## src/rtl/rv32i_types.sv

```systemverilog
// Shared types for the L2 writeback buffer.
// Contents:
//   wbuf_state_t - control FSM states (IDLE, READ, DRAIN, RESP)
//   wbuf_entry_t - one buffered dirty line: valid, 27-bit line tag, 256-bit data
//   line_tag()   - strips the 5-bit byte offset from a 32-bit address
package rv32i_types;

  localparam int unsigned LineOffsetW = 5;
  localparam int unsigned TagW        = 27;
  localparam int unsigned LineW       = 256;

  typedef enum logic [1:0] {
    IDLE  = 2'd0,
    READ  = 2'd1,
    DRAIN = 2'd2,
    RESP  = 2'd3
  } wbuf_state_t;

  typedef struct packed {
    logic             valid;
    logic [TagW-1:0]  tag;
    logic [LineW-1:0] data;
  } wbuf_entry_t;

  function automatic logic [TagW-1:0] line_tag(input logic [31:0] addr);
    return addr[31:LineOffsetW];
  endfunction

endpackage

```

## src/rtl/wbuf_cam.sv

```systemverilog
// Content-addressable storage for the writeback buffer entries.
// Ports:
//   clk, rst               - clock, synchronous active-high reset (clears valid bits)
//   lookup_tag             - line tag to search for
//   match_vec, match_idx   - per-entry hit vector and index of the hitting entry
//   rd_idx, rd_tag, rd_data- indexed read port
//   wr_en, wr_idx, wr_tag, wr_data - write/overwrite port (sets valid)
//   inv_en, inv_idx        - invalidate port
module wbuf_cam
  import rv32i_types::*;
#(
  parameter int unsigned DEPTH = 2,
  localparam int unsigned IdxW = (DEPTH > 1) ? $clog2(DEPTH) : 1
) (
  input  logic             clk,
  input  logic             rst,
  input  logic [TagW-1:0]  lookup_tag,
  output logic [DEPTH-1:0] match_vec,
  output logic [IdxW-1:0]  match_idx,
  input  logic [IdxW-1:0]  rd_idx,
  output logic [TagW-1:0]  rd_tag,
  output logic [LineW-1:0] rd_data,
  input  logic             wr_en,
  input  logic [IdxW-1:0]  wr_idx,
  input  logic [TagW-1:0]  wr_tag,
  input  logic [LineW-1:0] wr_data,
  input  logic             inv_en,
  input  logic [IdxW-1:0]  inv_idx
);

  wbuf_entry_t entries_q [DEPTH];

  // Only valid bits are reset; tag/data are don't-care while invalid.
  always_ff @(posedge clk) begin
    if (rst) begin
      for (int i = 0; i < DEPTH; i++) begin
        entries_q[i].valid <= 1'b0;
      end
    end else begin
      if (inv_en) begin
        entries_q[inv_idx].valid <= 1'b0;
      end
      if (wr_en) begin
        entries_q[wr_idx] <= '{valid: 1'b1, tag: wr_tag, data: wr_data};
      end
    end
  end

  // Tags are unique among valid entries, so at most one bit of match_vec is set.
  always_comb begin
    match_vec = '0;
    match_idx = '0;
    for (int i = 0; i < DEPTH; i++) begin
      match_vec[i] = entries_q[i].valid && (entries_q[i].tag == lookup_tag);
      if (match_vec[i]) begin
        match_idx = IdxW'(i);
      end
    end
  end

  assign rd_tag  = entries_q[rd_idx].tag;
  assign rd_data = entries_q[rd_idx].data;

endmodule

```

## src/rtl/l2_writeback_buffer.sv

```systemverilog
// Writeback buffer between an L2 cache and a cacheline adaptor. Evicted dirty
// lines are queued (FIFO, DEPTH entries, same-line writes coalesce) and drained
// to memory when the L2 side is idle or when space is needed.
// Build option: define WBUF_FORWARD_EN to serve L2 reads that hit a buffered
// line directly from the buffer; otherwise every read first drains the buffer.
// Ports:
//   clk, rst                                   - clock, synchronous active-high reset
//   l2_address, l2_wdata, l2_read, l2_write     - L2 request (line address, eviction data)
//   l2_rdata, l2_resp                          - fill data, one-cycle completion pulse
//   pmem_address, pmem_wdata, pmem_read, pmem_write - adaptor request (registered)
//   pmem_rdata, pmem_resp                      - adaptor fill data, completion pulse
module l2_writeback_buffer
  import rv32i_types::*;
#(
  parameter int unsigned DEPTH = 2
) (
  input  logic         clk,
  input  logic         rst,
  input  logic [31:0]  l2_address,
  input  logic [255:0] l2_wdata,
  input  logic         l2_read,
  input  logic         l2_write,
  output logic [255:0] l2_rdata,
  output logic         l2_resp,
  output logic [31:0]  pmem_address,
  output logic [255:0] pmem_wdata,
  output logic         pmem_read,
  output logic         pmem_write,
  input  logic [255:0] pmem_rdata,
  input  logic         pmem_resp
);

  localparam int unsigned IdxW = (DEPTH > 1) ? $clog2(DEPTH) : 1;
  localparam int unsigned CntW = $clog2(DEPTH + 1);

  wbuf_state_t state_q, state_d;
  logic [CntW-1:0]  count_q, count_d;
  logic [IdxW-1:0]  head_q, head_d;
  logic [IdxW-1:0]  tail_q, tail_d;
  logic [255:0]     l2_rdata_q, l2_rdata_d;
  logic             pmem_read_q, pmem_read_d;
  logic             pmem_write_q, pmem_write_d;
  logic [31:0]      pmem_address_q, pmem_address_d;
  logic [255:0]     pmem_wdata_q, pmem_wdata_d;

  logic [TagW-1:0]  req_tag;
  logic [DEPTH-1:0] cam_match_vec;
  logic [IdxW-1:0]  cam_match_idx;
  logic             hit;
  logic [IdxW-1:0]  cam_rd_idx;
  logic [TagW-1:0]  cam_rd_tag;
  logic [LineW-1:0] cam_rd_data;
  logic             cam_wr_en;
  logic [IdxW-1:0]  cam_wr_idx;
  logic             cam_inv_en;

  // Byte offset is ignored everywhere.
  logic unused_offset;
  assign unused_offset = ^l2_address[LineOffsetW-1:0];

  assign req_tag = line_tag(l2_address);
  assign hit     = |cam_match_vec;

  // One read port serves both the head (drain) and a forwarding hit; a read
  // request never starts a drain while forwarding is enabled.
`ifdef WBUF_FORWARD_EN
  assign cam_rd_idx = l2_read ? cam_match_idx : head_q;
`else
  assign cam_rd_idx = head_q;
`endif

  wbuf_cam #(
    .DEPTH(DEPTH)
  ) u_cam (
    .clk        (clk),
    .rst        (rst),
    .lookup_tag (req_tag),
    .match_vec  (cam_match_vec),
    .match_idx  (cam_match_idx),
    .rd_idx     (cam_rd_idx),
    .rd_tag     (cam_rd_tag),
    .rd_data    (cam_rd_data),
    .wr_en      (cam_wr_en),
    .wr_idx     (cam_wr_idx),
    .wr_tag     (req_tag),
    .wr_data    (l2_wdata),
    .inv_en     (cam_inv_en),
    .inv_idx    (head_q)
  );

  function automatic logic [IdxW-1:0] ptr_inc(input logic [IdxW-1:0] p);
    if (p == IdxW'(DEPTH - 1)) begin
      return '0;
    end
    return p + 1'b1;
  endfunction

  always_comb begin
    state_d        = state_q;
    count_d        = count_q;
    head_d         = head_q;
    tail_d         = tail_q;
    l2_rdata_d     = l2_rdata_q;
    pmem_read_d    = pmem_read_q;
    pmem_write_d   = pmem_write_q;
    pmem_address_d = pmem_address_q;
    pmem_wdata_d   = pmem_wdata_q;
    cam_wr_en      = 1'b0;
    cam_wr_idx     = tail_q;
    cam_inv_en     = 1'b0;

    unique case (state_q)
      IDLE: begin
        if (l2_read) begin
`ifdef WBUF_FORWARD_EN
          if (hit) begin
            l2_rdata_d = cam_rd_data;
            state_d    = RESP;
          end else begin
            pmem_read_d    = 1'b1;
            pmem_address_d = {req_tag, {LineOffsetW{1'b0}}};
            state_d        = READ;
          end
`else
          // Empty the buffer first so memory holds the newest copy of the line.
          if (count_q != '0) begin
            pmem_write_d   = 1'b1;
            pmem_address_d = {cam_rd_tag, {LineOffsetW{1'b0}}};
            pmem_wdata_d   = cam_rd_data;
            state_d        = DRAIN;
          end else begin
            pmem_read_d    = 1'b1;
            pmem_address_d = {req_tag, {LineOffsetW{1'b0}}};
            state_d        = READ;
          end
`endif
        end else if (l2_write) begin
          if (hit) begin
            cam_wr_en  = 1'b1;
            cam_wr_idx = cam_match_idx;
            state_d    = RESP;
          end else if (count_q < CntW'(DEPTH)) begin
            cam_wr_en  = 1'b1;
            cam_wr_idx = tail_q;
            tail_d     = ptr_inc(tail_q);
            count_d    = count_q + 1'b1;
            state_d    = RESP;
          end else begin
            // Full: free the head slot; the still-pending write is retried in IDLE.
            pmem_write_d   = 1'b1;
            pmem_address_d = {cam_rd_tag, {LineOffsetW{1'b0}}};
            pmem_wdata_d   = cam_rd_data;
            state_d        = DRAIN;
          end
        end else if (count_q != '0) begin
          pmem_write_d   = 1'b1;
          pmem_address_d = {cam_rd_tag, {LineOffsetW{1'b0}}};
          pmem_wdata_d   = cam_rd_data;
          state_d        = DRAIN;
        end
      end
      READ: begin
        if (pmem_resp) begin
          pmem_read_d = 1'b0;
          l2_rdata_d  = pmem_rdata;
          state_d     = RESP;
        end
      end
      DRAIN: begin
        if (pmem_resp) begin
          pmem_write_d = 1'b0;
          cam_inv_en   = 1'b1;
          head_d       = ptr_inc(head_q);
          count_d      = count_q - 1'b1;
          state_d      = IDLE;
        end
      end
      RESP: begin
        state_d = IDLE;
      end
      default: begin
        state_d = IDLE;
      end
    endcase
  end

  always_ff @(posedge clk) begin
    if (rst) begin
      state_q        <= IDLE;
      count_q        <= '0;
      head_q         <= '0;
      tail_q         <= '0;
      l2_rdata_q     <= '0;
      pmem_read_q    <= 1'b0;
      pmem_write_q   <= 1'b0;
      pmem_address_q <= '0;
      pmem_wdata_q   <= '0;
    end else begin
      state_q        <= state_d;
      count_q        <= count_d;
      head_q         <= head_d;
      tail_q         <= tail_d;
      l2_rdata_q     <= l2_rdata_d;
      pmem_read_q    <= pmem_read_d;
      pmem_write_q   <= pmem_write_d;
      pmem_address_q <= pmem_address_d;
      pmem_wdata_q   <= pmem_wdata_d;
    end
  end

  assign l2_resp      = (state_q == RESP);
  assign l2_rdata     = l2_rdata_q;
  assign pmem_read    = pmem_read_q;
  assign pmem_write   = pmem_write_q;
  assign pmem_address = pmem_address_q;
  assign pmem_wdata   = pmem_wdata_q;

  ap_no_rd_wr_together: assert property (@(posedge clk) disable iff (rst)
    !(l2_read && l2_write));
  ap_pmem_exclusive: assert property (@(posedge clk) !(pmem_read && pmem_write));

endmodule

```

## config.mk

```make
export PLATFORM = asap7
export DESIGN_NAME = l2_writeback_buffer
export DESIGN_NICKNAME = d
export VERILOG_FILES = /design/src/rtl/rv32i_types.sv /design/src/rtl/wbuf_cam.sv /design/src/rtl/l2_writeback_buffer.sv
export SDC_FILE = /design/constraint.sdc
export NUM_CORES = 2
export LEC_CHECK = 0
export BUFFER_PORTS_ARGS = -buffer_cell BUFx2_ASAP7_75t_R
export CORE_AREA = 1 1 43 43.2
export CORNER = TC
export DETAILED_ROUTE_END_ITERATION = 16
export DIE_AREA = 0 0 44 44.2
export PLACE_DENSITY = 0.63
export SETUP_SLACK_MARGIN = 20.0
export SYNTH_ARGS = -nofsm -noshare
export SYNTH_HDL_FRONTEND = slang
export SYNTH_SLANG_ARGS = --single-unit
```

## constraint.sdc

```tcl
# times in ps, capacitances in fF
create_clock -name clk -period 860 [get_ports clk]
set_input_delay 129 -clock clk [delete_from_list [all_inputs] [get_ports clk]]
set_output_delay 129 -clock clk [all_outputs]
set_load 5 [all_outputs]
```

## asap7_excerpts/config.mk

```make
# From asap7/config.mk (excerpt)
# The design's config.mk overrides what is set with ?=.
export DONT_USE_CELLS          = *x1p*_ASAP7* *xp*_ASAP7*
export DONT_USE_CELLS          += SDF* ICG*
export IO_PLACER_H             ?= M4
export IO_PLACER_V             ?= M5
export PLACE_DENSITY ?= 0.60
export MIN_ROUTING_LAYER       ?= M2
export MIN_CLK_ROUTING_LAYER   ?= M4
export MAX_ROUTING_LAYER       ?= M7
```

## asap7_excerpts/tech.lef

```lef
# From asap7/lef/asap7_tech_1x_201209.lef (excerpt)
LAYER M1
  TYPE ROUTING ;
  DIRECTION VERTICAL ;
  PITCH 0.036 ;
  WIDTH 0.018 ;
END M1
LAYER M2
  TYPE ROUTING ;
  DIRECTION HORIZONTAL ;
  WIDTH 0.018 ;
  PITCH 0.045 0.036 ;
END M2
LAYER M3
  TYPE ROUTING ;
  DIRECTION VERTICAL ;
  PITCH 0.036 ;
  WIDTH 0.018 ;
END M3
LAYER M4
  TYPE ROUTING ;
  DIRECTION HORIZONTAL ;
  PITCH 0.048 ;
  WIDTH 0.024 ;
END M4
LAYER M5
  TYPE ROUTING ;
  DIRECTION VERTICAL ;
  PITCH 0.048 ;
  WIDTH 0.024 ;
END M5
LAYER M6
  TYPE ROUTING ;
  DIRECTION HORIZONTAL ;
  PITCH 0.064 ;
  WIDTH 0.032 ;
END M6
LAYER M7
  TYPE ROUTING ;
  DIRECTION VERTICAL ;
  PITCH 0.064 ;
  WIDTH 0.032 ;
  TYPE ROUTING ;
  DIRECTION VERTICAL ;
END M7
# From asap7/lef/asap7sc7p5t_28_R_1x_220121a.lef (excerpt)
SITE asap7sc7p5t
  CLASS CORE ;
  SIZE 0.054 BY 0.270 ;
END asap7sc7p5t
```

## asap7_excerpts/setRC.tcl

```tcl
# From asap7/setRC.tcl (excerpt)
# Resistance in kohm and capacitance in fF, per um of wire. Final timing uses extracted values instead.
set_layer_rc -layer M2 -resistance 4.62311E-02 -capacitance 1.84542E-01
set_layer_rc -layer M3 -resistance 3.63251E-02 -capacitance 1.53955E-01
set_layer_rc -layer M4 -resistance 2.03083E-02 -capacitance 1.89434E-01
set_layer_rc -layer M5 -resistance 1.93005E-02 -capacitance 1.71593E-01
set_layer_rc -layer M6 -resistance 1.18619E-02 -capacitance 1.76146E-01
set_layer_rc -layer M7 -resistance 1.25311E-02 -capacitance 1.47030E-01
set_wire_rc -signal -resistance 3.23151E-02 -capacitance 1.73323E-01
set_wire_rc -clock -resistance 5.13971E-02 -capacitance 1.44549E-01
```

## asap7_excerpts/cells.lib

```liberty
/* Parts of the Liberty data used for synthesis and timing (excerpt, values as in the source).
   Cells: for some kinds of gate, the type with the most total area after synthesis. Some cells of
   the worst setup path after layout are included. Delay tables are given for some arcs of that
   path, cut to the rows and columns near its slews and loads. Further tables are examples, with
   their first few index points only. All files have the units and conditions of the first. Other
   cells, attributes and tables are omitted. */
/* asap7/lib/NLDM/asap7sc7p5t_AO_RVT_TT_nldm_211120.lib.gz */
library (asap7sc7p5t_AO_RVT_TT_nldm_211120) {
  delay_model : table_lookup;
  capacitive_load_unit (1,ff);
  leakage_power_unit : "1pW";
  time_unit : "1ps";
  voltage_unit : "1V";
  nom_temperature : 25;
  nom_voltage : 0.7;
  operating_conditions (PVT_0P7V_25C) {
    process : 1;
    temperature : 25;
    voltage : 0.7;
  }
  cell (AO21x1_ASAP7_75t_R) {
    area : 0.08748;
    leakage_power () {
      value : 121.333;
    }
    pin (Y) {
      direction : output;
      function : "(A1 * A2) + (B)";
    }
    pin (A1) {
      direction : input;
      capacitance : 0.556025;
    }
    pin (A2) {
      direction : input;
      capacitance : 0.57002;
    }
    pin (B) {
      direction : input;
      capacitance : 0.570737;
    }
  }
}
/* asap7/lib/NLDM/asap7sc7p5t_INVBUF_RVT_TT_nldm_220122.lib.gz */
library (asap7sc7p5t_INVBUF_RVT_TT_nldm_211120) {
  lu_table_template (delay_template_7x7_x1) {
    variable_1 : input_net_transition;
    variable_2 : total_output_net_capacitance;
  }
  cell (BUFx3_ASAP7_75t_R) {
    area : 0.08748;
    pin (Y) {
      direction : output;
      function : "A";
      timing () {
        related_pin : "A";
        timing_sense : positive_unate;
        timing_type : combinational;
        cell_rise (delay_template_7x7_x1) {
          index_1 ("80, 160, 320");
          index_2 ("46.08, 92.16");
          values ( \
            "93.3083, 154.336", \
            "103.187, 164.469", \
            "115.86, 176.886" \
          );
        }
      }
    }
    pin (A) {
      direction : input;
      capacitance : 0.62959;
    }
  }
  cell (BUFx6f_ASAP7_75t_R) {
    area : 0.1458;
    pin (Y) {
      direction : output;
      function : "A";
      timing () {
        related_pin : "A";
        timing_sense : positive_unate;
        timing_type : combinational;
        cell_fall (delay_template_7x7_x1) {
          index_1 ("40, 80, 160");
          index_2 ("46.08, 92.16");
          values ( \
            "53.0502, 78.4474", \
            "61.9839, 87.2891", \
            "74.2953, 99.6163" \
          );
        }
      }
    }
    pin (A) {
      direction : input;
      capacitance : 1.20287;
    }
  }
}
/* asap7/lib/NLDM/asap7sc7p5t_OA_RVT_TT_nldm_211120.lib.gz */
library (asap7sc7p5t_OA_RVT_TT_nldm_211120) {
  lu_table_template (delay_template_7x7_x1) {
    variable_1 : input_net_transition;
    variable_2 : total_output_net_capacitance;
  }
  cell (OA211x2_ASAP7_75t_R) {
    area : 0.11664;
    leakage_power () {
      value : 158.446;
    }
    pin (Y) {
      direction : output;
      function : "(A1 * B * C) + (A2 * B * C)";
    }
    pin (A1) {
      direction : input;
      capacitance : 0.488092;
    }
    pin (A2) {
      direction : input;
      capacitance : 0.516908;
    }
    pin (B) {
      direction : input;
      capacitance : 0.393812;
    }
    pin (C) {
      direction : input;
      capacitance : 0.404454;
    }
  }
  cell (OAI21x1_ASAP7_75t_R) {
    area : 0.11664;
    pin (Y) {
      direction : output;
      function : "(!A1 * !A2) + (!B)";
      timing () {
        related_pin : "A1";
        timing_sense : negative_unate;
        timing_type : combinational;
        cell_rise (delay_template_7x7_x1) {
          index_1 ("80, 160, 320");
          index_2 ("0.72, 1.44, 2.88");
          values ( \
            "25.6414, 30.8957, 39.9554", \
            "34.0132, 41.0289, 53.0984", \
            "46.4748, 55.475, 71.1027" \
          );
        }
      }
    }
    pin (A1) {
      direction : input;
      capacitance : 1.1124;
    }
    pin (A2) {
      direction : input;
      capacitance : 0.952497;
    }
    pin (B) {
      direction : input;
      capacitance : 1.25069;
    }
  }
}
/* asap7/lib/NLDM/asap7sc7p5t_SEQ_RVT_TT_nldm_220123.lib */
library (asap7sc7p5t_SEQ_RVT_TT_nldm_220123) {
  lu_table_template (delay_template_7x7) {
    variable_1 : input_net_transition;
    variable_2 : total_output_net_capacitance;
  }
  power_lut_template (passive_power_template_7x1) {
    variable_1 : input_transition_time;
  }
  cell (DFFHQNx1_ASAP7_75t_R) {
    area : 0.2916;
    leakage_power () {
      value : 229.737;
    }
    pin (QN) {
      direction : output;
      function : "IQN";
      timing () {
        related_pin : "CLK";
        timing_sense : non_unate;
        timing_type : rising_edge;
        cell_fall (delay_template_7x7) {
          index_1 ("5, 10, 20");
          index_2 ("5.76, 11.52, 23.04");
          values ( \
            "71.3712, 92.0028, 130.155", \
            "73.1098, 93.7363, 131.906", \
            "76.3841, 97.0178, 135.181" \
          );
        }
      }
    }
    pin (CLK) {
      direction : input;
      capacitance : 0.474736;
      internal_power () {
        when : "(!D * !QN)";
        fall_power (passive_power_template_7x1) {
          index_1 ("5, 10");
          values ( \
            "0.573837, 0.570405" \
          );
        }
      }
    }
    pin (D) {
      direction : input;
      capacitance : 0.558822;
    }
    ff (IQN,IQNN) {
      clocked_on : "CLK";
      next_state : "!D";
    }
  }
}
/* asap7/lib/NLDM/asap7sc7p5t_SIMPLE_RVT_TT_nldm_211120.lib.gz */
library (asap7sc7p5t_SIMPLE_RVT_TT_nldm_211120) {
  lu_table_template (delay_template_7x7_x1) {
    variable_1 : input_net_transition;
    variable_2 : total_output_net_capacitance;
  }
  power_lut_template (power_template_7x7_x1) {
    variable_1 : input_transition_time;
    variable_2 : total_output_net_capacitance;
  }
  cell (NAND2x1_ASAP7_75t_R) {
    area : 0.08748;
    leakage_power () {
      value : 91.2355;
    }
    pin (Y) {
      direction : output;
      function : "(!A) + (!B)";
      timing () {
        related_pin : "B";
        timing_sense : negative_unate;
        timing_type : combinational;
        cell_rise (delay_template_7x7_x1) {
          index_1 ("40, 80");
          index_2 ("11.52, 23.04");
          values ( \
            "64.6018, 110.272", \
            "79.3889, 124.63" \
          );
        }
      }
      internal_power () {
        related_pin : "B";
        rise_power (power_template_7x7_x1) {
          index_1 ("5, 10");
          index_2 ("0.72, 1.44");
          values ( \
            "0.193895, 0.201608", \
            "0.186267, 0.19231" \
          );
        }
      }
    }
    pin (A) {
      direction : input;
      capacitance : 0.990183;
    }
    pin (B) {
      direction : input;
      capacitance : 0.990331;
    }
  }
  cell (NOR2x2_ASAP7_75t_R) {
    area : 0.1458;
    pin (Y) {
      direction : output;
      function : "(!A * !B)";
      timing () {
        related_pin : "A";
        timing_sense : negative_unate;
        timing_type : combinational;
        cell_fall (delay_template_7x7_x1) {
          index_1 ("160, 320");
          index_2 ("11.52, 23.04");
          values ( \
            "69.0059, 96.1744", \
            "93.7369, 130.099" \
          );
        }
      }
    }
    pin (A) {
      direction : input;
      capacitance : 1.93079;
    }
    pin (B) {
      direction : input;
      capacitance : 2.05083;
    }
  }
}
```

## Use of the excerpt's cells after synthesis

Instances and area:

| library cell | count | area of all instances (µm²) |
|---|---|---|
| DFFHQNx1 | 1116 | 325.426 |
| NAND2x1 | 613 | 53.625 |
| AO21x1 | 576 | 50.388 |
| OA211x2 | 318 | 37.092 |
| OAI21x1 | 257 | 29.976 |
| BUFx3 | 39 | 3.412 |
| BUFx6f | 13 | 1.895 |
| NOR2x2 | 1 | 0.146 |
| other types (30) | 2465 | 198.171 |
| all cells | 5398 | 700.132 |

## Worst setup path after layout, arc by arc

With extracted wires. A load is pins plus wire; the timer also models wire resistance, so a delay can differ from the table's value at that load.

| start of the path | value |
|---|---|
| path type | reg-to-reg |
| clock arrival at the launching flip-flop | 112.4 ps |

Arcs:

| library cell | pins | edges | input wire delay (ps) | input slew (ps) | fanout | load capacitance (fF) | arc delay (ps) |
|---|---|---|---|---|---|---|---|
| DFFHQNx1 | CLK to QN | rise to fall | 0.0 | 16.5 | 10 | 7.75 | 82.1 |
| NAND2x1 | B to Y | fall to rise | 0.6 | 68.6 | 22 | 17.81 | 97.3 |
| BUFx3 | A to Y | rise to rise | 1.1 | 174.7 | 57 | 49.59 | 83.0 |
| NOR2x2 | A to Y | rise to fall | 9.1 | 175.6 | 15 | 22.56 | 91.7 |
| BUFx6f | A to Y | fall to fall | 1.1 | 128.0 | 61 | 83.30 | 56.7 |
| OAI21x1 | A1 to Y | fall to rise | 87.4 | 281.9 | 1 | 0.78 | 44.2 |

| at the end point | value |
|---|---|
| arrival time | 666.5 ps |
| required time | 948.2 ps |
| slack | 281.6 ps |

==> flow_metrics.tcl <==
set metrics [dict create \
    grt_overflow 0 \
    clkPwrFrac_pct 15.3 \
    fin_setup_tns_ps 0 \
    yosysWarnings 1 \
    coreArea_um2 1770 \
    fin_util_pct 44.8 \
    hold_path.class "in -> reg" \
    htreeDepth 2 \
    multi_input_area_um2 314 \
    yosysTopAreaCellShare_pct 46.5 \
    hold_buffers 0 \
    synthArstFlopShare_pct 0 \
    maxCapViolCount 0 \
    rr_startpoint "state_q[0]$_SDFFE_PP0P_" \
    crit_chain "NAND2x1 -> BUFx3 -> NOR2x2 -> BUFx6f -> OAI21x1" \
    fmax_mhz 1730 \
    cts_buffers 60 \
    drtAntennaViolNets 0 \
    final.period_utilization_pct 67.3 \
    dp_slack_ps 259 \
    power.total_mw 7.55 \
    io_pins 1096 \
    wl_m4_um 2170 \
    ys_ff_latch 1116 \
    slew_viol_final 44 \
    drcViolationCount 0 \
    gp_congestion 0.601 \
    clk_latency_ps 119 \
    crit_family "simple AND/OR/NAND/NOR gates" \
    drtIter0Drc 1017 \
    die_w_um 44 \
    netlist_top_cells_area "DFFHQNx1 46%, NAND2x1 7.7%, AO21x1 7.2%" \
    area_growth_pct 13.2 \
    nets 6706 \
    syn_area_per_cell_um2 0.130 \
    cp_slowest_cell "NAND2x1" \
    outcome "finished with violations" \
    worst-path-buf-inv 2 \
    postCtsSetupBuffers 0 \
    setup_viol 0 \
    grt_pass1_wl_um 27500 \
    wl_m3_um 8810 \
    hold_violations 0 \
    cp_slowest_stage_delay_ps 97 \
    min_period_ps 578 \
    placed_cells 6479 \
    row_count 156 \
    path_max_fanout 61 \
    leakage_nw 741 \
    yosysMostFrequentCell "DFFHQNx1" \
    critPathKind "reg -> reg" \
    path_clk_slew_ps 20 \
    wirelength_um 19100 \
    n_fill_cell 8904 \
    violations "slew limit" \
    worstHoldStart "l2_wdata[3]" \
    switching_share_pct 36.2 \
    cts.sinks 1116 \
    syn-cell-area_um2 700 \
    yosys.area.top_type "DFFHQNx1" \
    cts_tree "done" \
    critical_path_arrival_ps 667 \
    yosysSeqAreaShare_pct 46.5 \
    synth_cell_types 38 \
    p_int_mw 4.82 \
    via_per_inst 7.46 \
    p_switching_mw 2.74 \
    p_seq_share_pct 40.8 \
    comb_power_share_pct 43.9 \
    vdd_drop_max_mv 3.76 \
    start_util_pct 39.6 \
    synth_ff_type "DFFHQNx1" \
    grt_start_max_net_pins 175 \
    cp-start-kind "flop" \
    synth_common_cells "1,116 x DFFHQNx1, 613 x NAND2x1, 583 x INVx1" \
    firstDrtPassIters 4 \
    tightestPinTransition_ps 365 \
    dpl_cell_area_um2 763 \
    layout.cells.non_filler 6594 \
    grt_pass1_vias 43600 \
    dieArea_um2 1940 \
    grt.total_usage_pct 11.3 \
    layout-drive-gt1-share_pct 39.4 \
    dieHeight_um 44.2 \
    powerDensity_nw_per_um2 9530 \
    hpwl_um 13500 \
    end_kind "flop" \
    rsz0062_at_grt "no" \
    antenna_cells 0 \
    syn_inst 5398 \
    final_area_um2 792 \
    worst_slack_ps 282 \
    critPathLaunch "state_q[0]$_SDFFE_PP0P_" \
    wl_per_cell_um 2.90 \
    ctsResizeCount 0 \
    slew_headroom_pct -14.0 \
    hold_slack_ps 31.4 \
    vias 49200 \
    io_buffers 1085 \
    cts_root_buf "BUFx8" \
    drt-m2-wl_um 6650 \
    regArea_um2 325 \
    cp.required_ps 948 \
    skew_ps 17.4 \
    clk_path_buf_depth 3 \
]
==> metal layers <==
| layer | vias up | track usage [%] |
|---|---|---|
| M7 | - | 0 |
| M6 | 14 | 0 |
| M5 | 16 | 5.18 |
| M4 | 727 | 4.85 |
| M3 | 2732 | 22.2 |
| M2 | 26600 | 23.4 |
| M1 | 19100 | - |
==> layout by cell type (no fill, tap or decap), drive strengths merged <==
cell,Yosys,layout
OAI21,257,257
INV,583,596
AO32,2,2
OA22,5,5
NOR2,290,290
AO22,4,4
NAND2,613,613
OA31,1,1
XOR2,33,33
NAND3,4,4
AND4,23,23
OAI22,2,2
AOI22,3,3
TIELO,1,5
AOI211,3,3
CKINVDC,0,3
AOI21,4,4
OA21,292,292
BUF,449,1234
OA222,1,1
AO221,2,2
NOR3,1,1
OA33,1,1
OR4,259,259
AO21,576,576
AND2,265,265
DFFHQN,1116,1116
OR5,1,1
XNOR2,5,5
OR2,267,267
AND5,4,4
AO31,1,1
OA211,318,318
AND3,7,7
OR3,5,5
==> registers in the layout (all words and copies together) (netlist names), 2 cells and up, named ones only <==
signal           flops
u_cam.entries_q    568
l2_rdata           256
pmem_wdata         256
pmem_address        27
count_q              2
state_q              2
==> kinds of logic after synthesis <==
logic type / after synthesis / share of synthesized area, %
AOI/OAI and AO/OA: 1472 / 21.6
DFF: 1116 / 46.5
and+or+nand+nor: 1739 / 22.4
buffers and inverters: 1032 / 8.60
other: 1 / 0.00625
xor gates and xnor gates: 38 / 0.870
==> power by group through the flow <==
| stage | Combinational [mW] | Clock [mW] | Sequential, mW |
|---|---|---|---|
| finish | 3.32 | 1.16 | 3.08 |
| global route | 3.46 | 1.21 | 3.11 |
| CTS | 3.32 | 1.17 | 3.08 |
| detailed placement | 3.31 | 0 | 3.14 |
| global placement | 3.30 | 0 | 3.14 |
| floorplan | 2.82 | 0 | 3.09 |
==> worst register-to-register path, stage by stage (launching register included) <==
cell      delay, ps
DFFHQNx1         82
NAND2x1          98
BUFx3            84
NOR2x2          101
BUFx6f           58
OAI21x1         132
==> area by class of cell <==
type | instances | area share [%]
multi-input combinational | 3249 | 39.7
sequential | 1116 | 41.1
inverter | 583 | 3.23
timing repair buffer | 1142 | 11.2
clock buffer | 92 | 3.08
clock inverter | 16 | 0.271
tie | 5 | 0.0276
tap | 391 | 1.44
==> final timing paths <==
| path | end | slack [ps] | depth (start not counted) |
|---|---|---|---|
| worst min-delay path | u_cam.entries_q[0][3]$_DFFE_PP_ | 31 | 2 |
| worst max-delay path | pmem_wdata[79]$_SDFFE_PP0P_ | 282 | 5 |
| worst max register to register | pmem_wdata[79]$_SDFFE_PP0P_ | 282 | 5 |
| worst min register to register | u_cam.entries_q[1][249]$_DFFE_PP_ | 65 | 2 |
(Power assumes the default switching activity.)
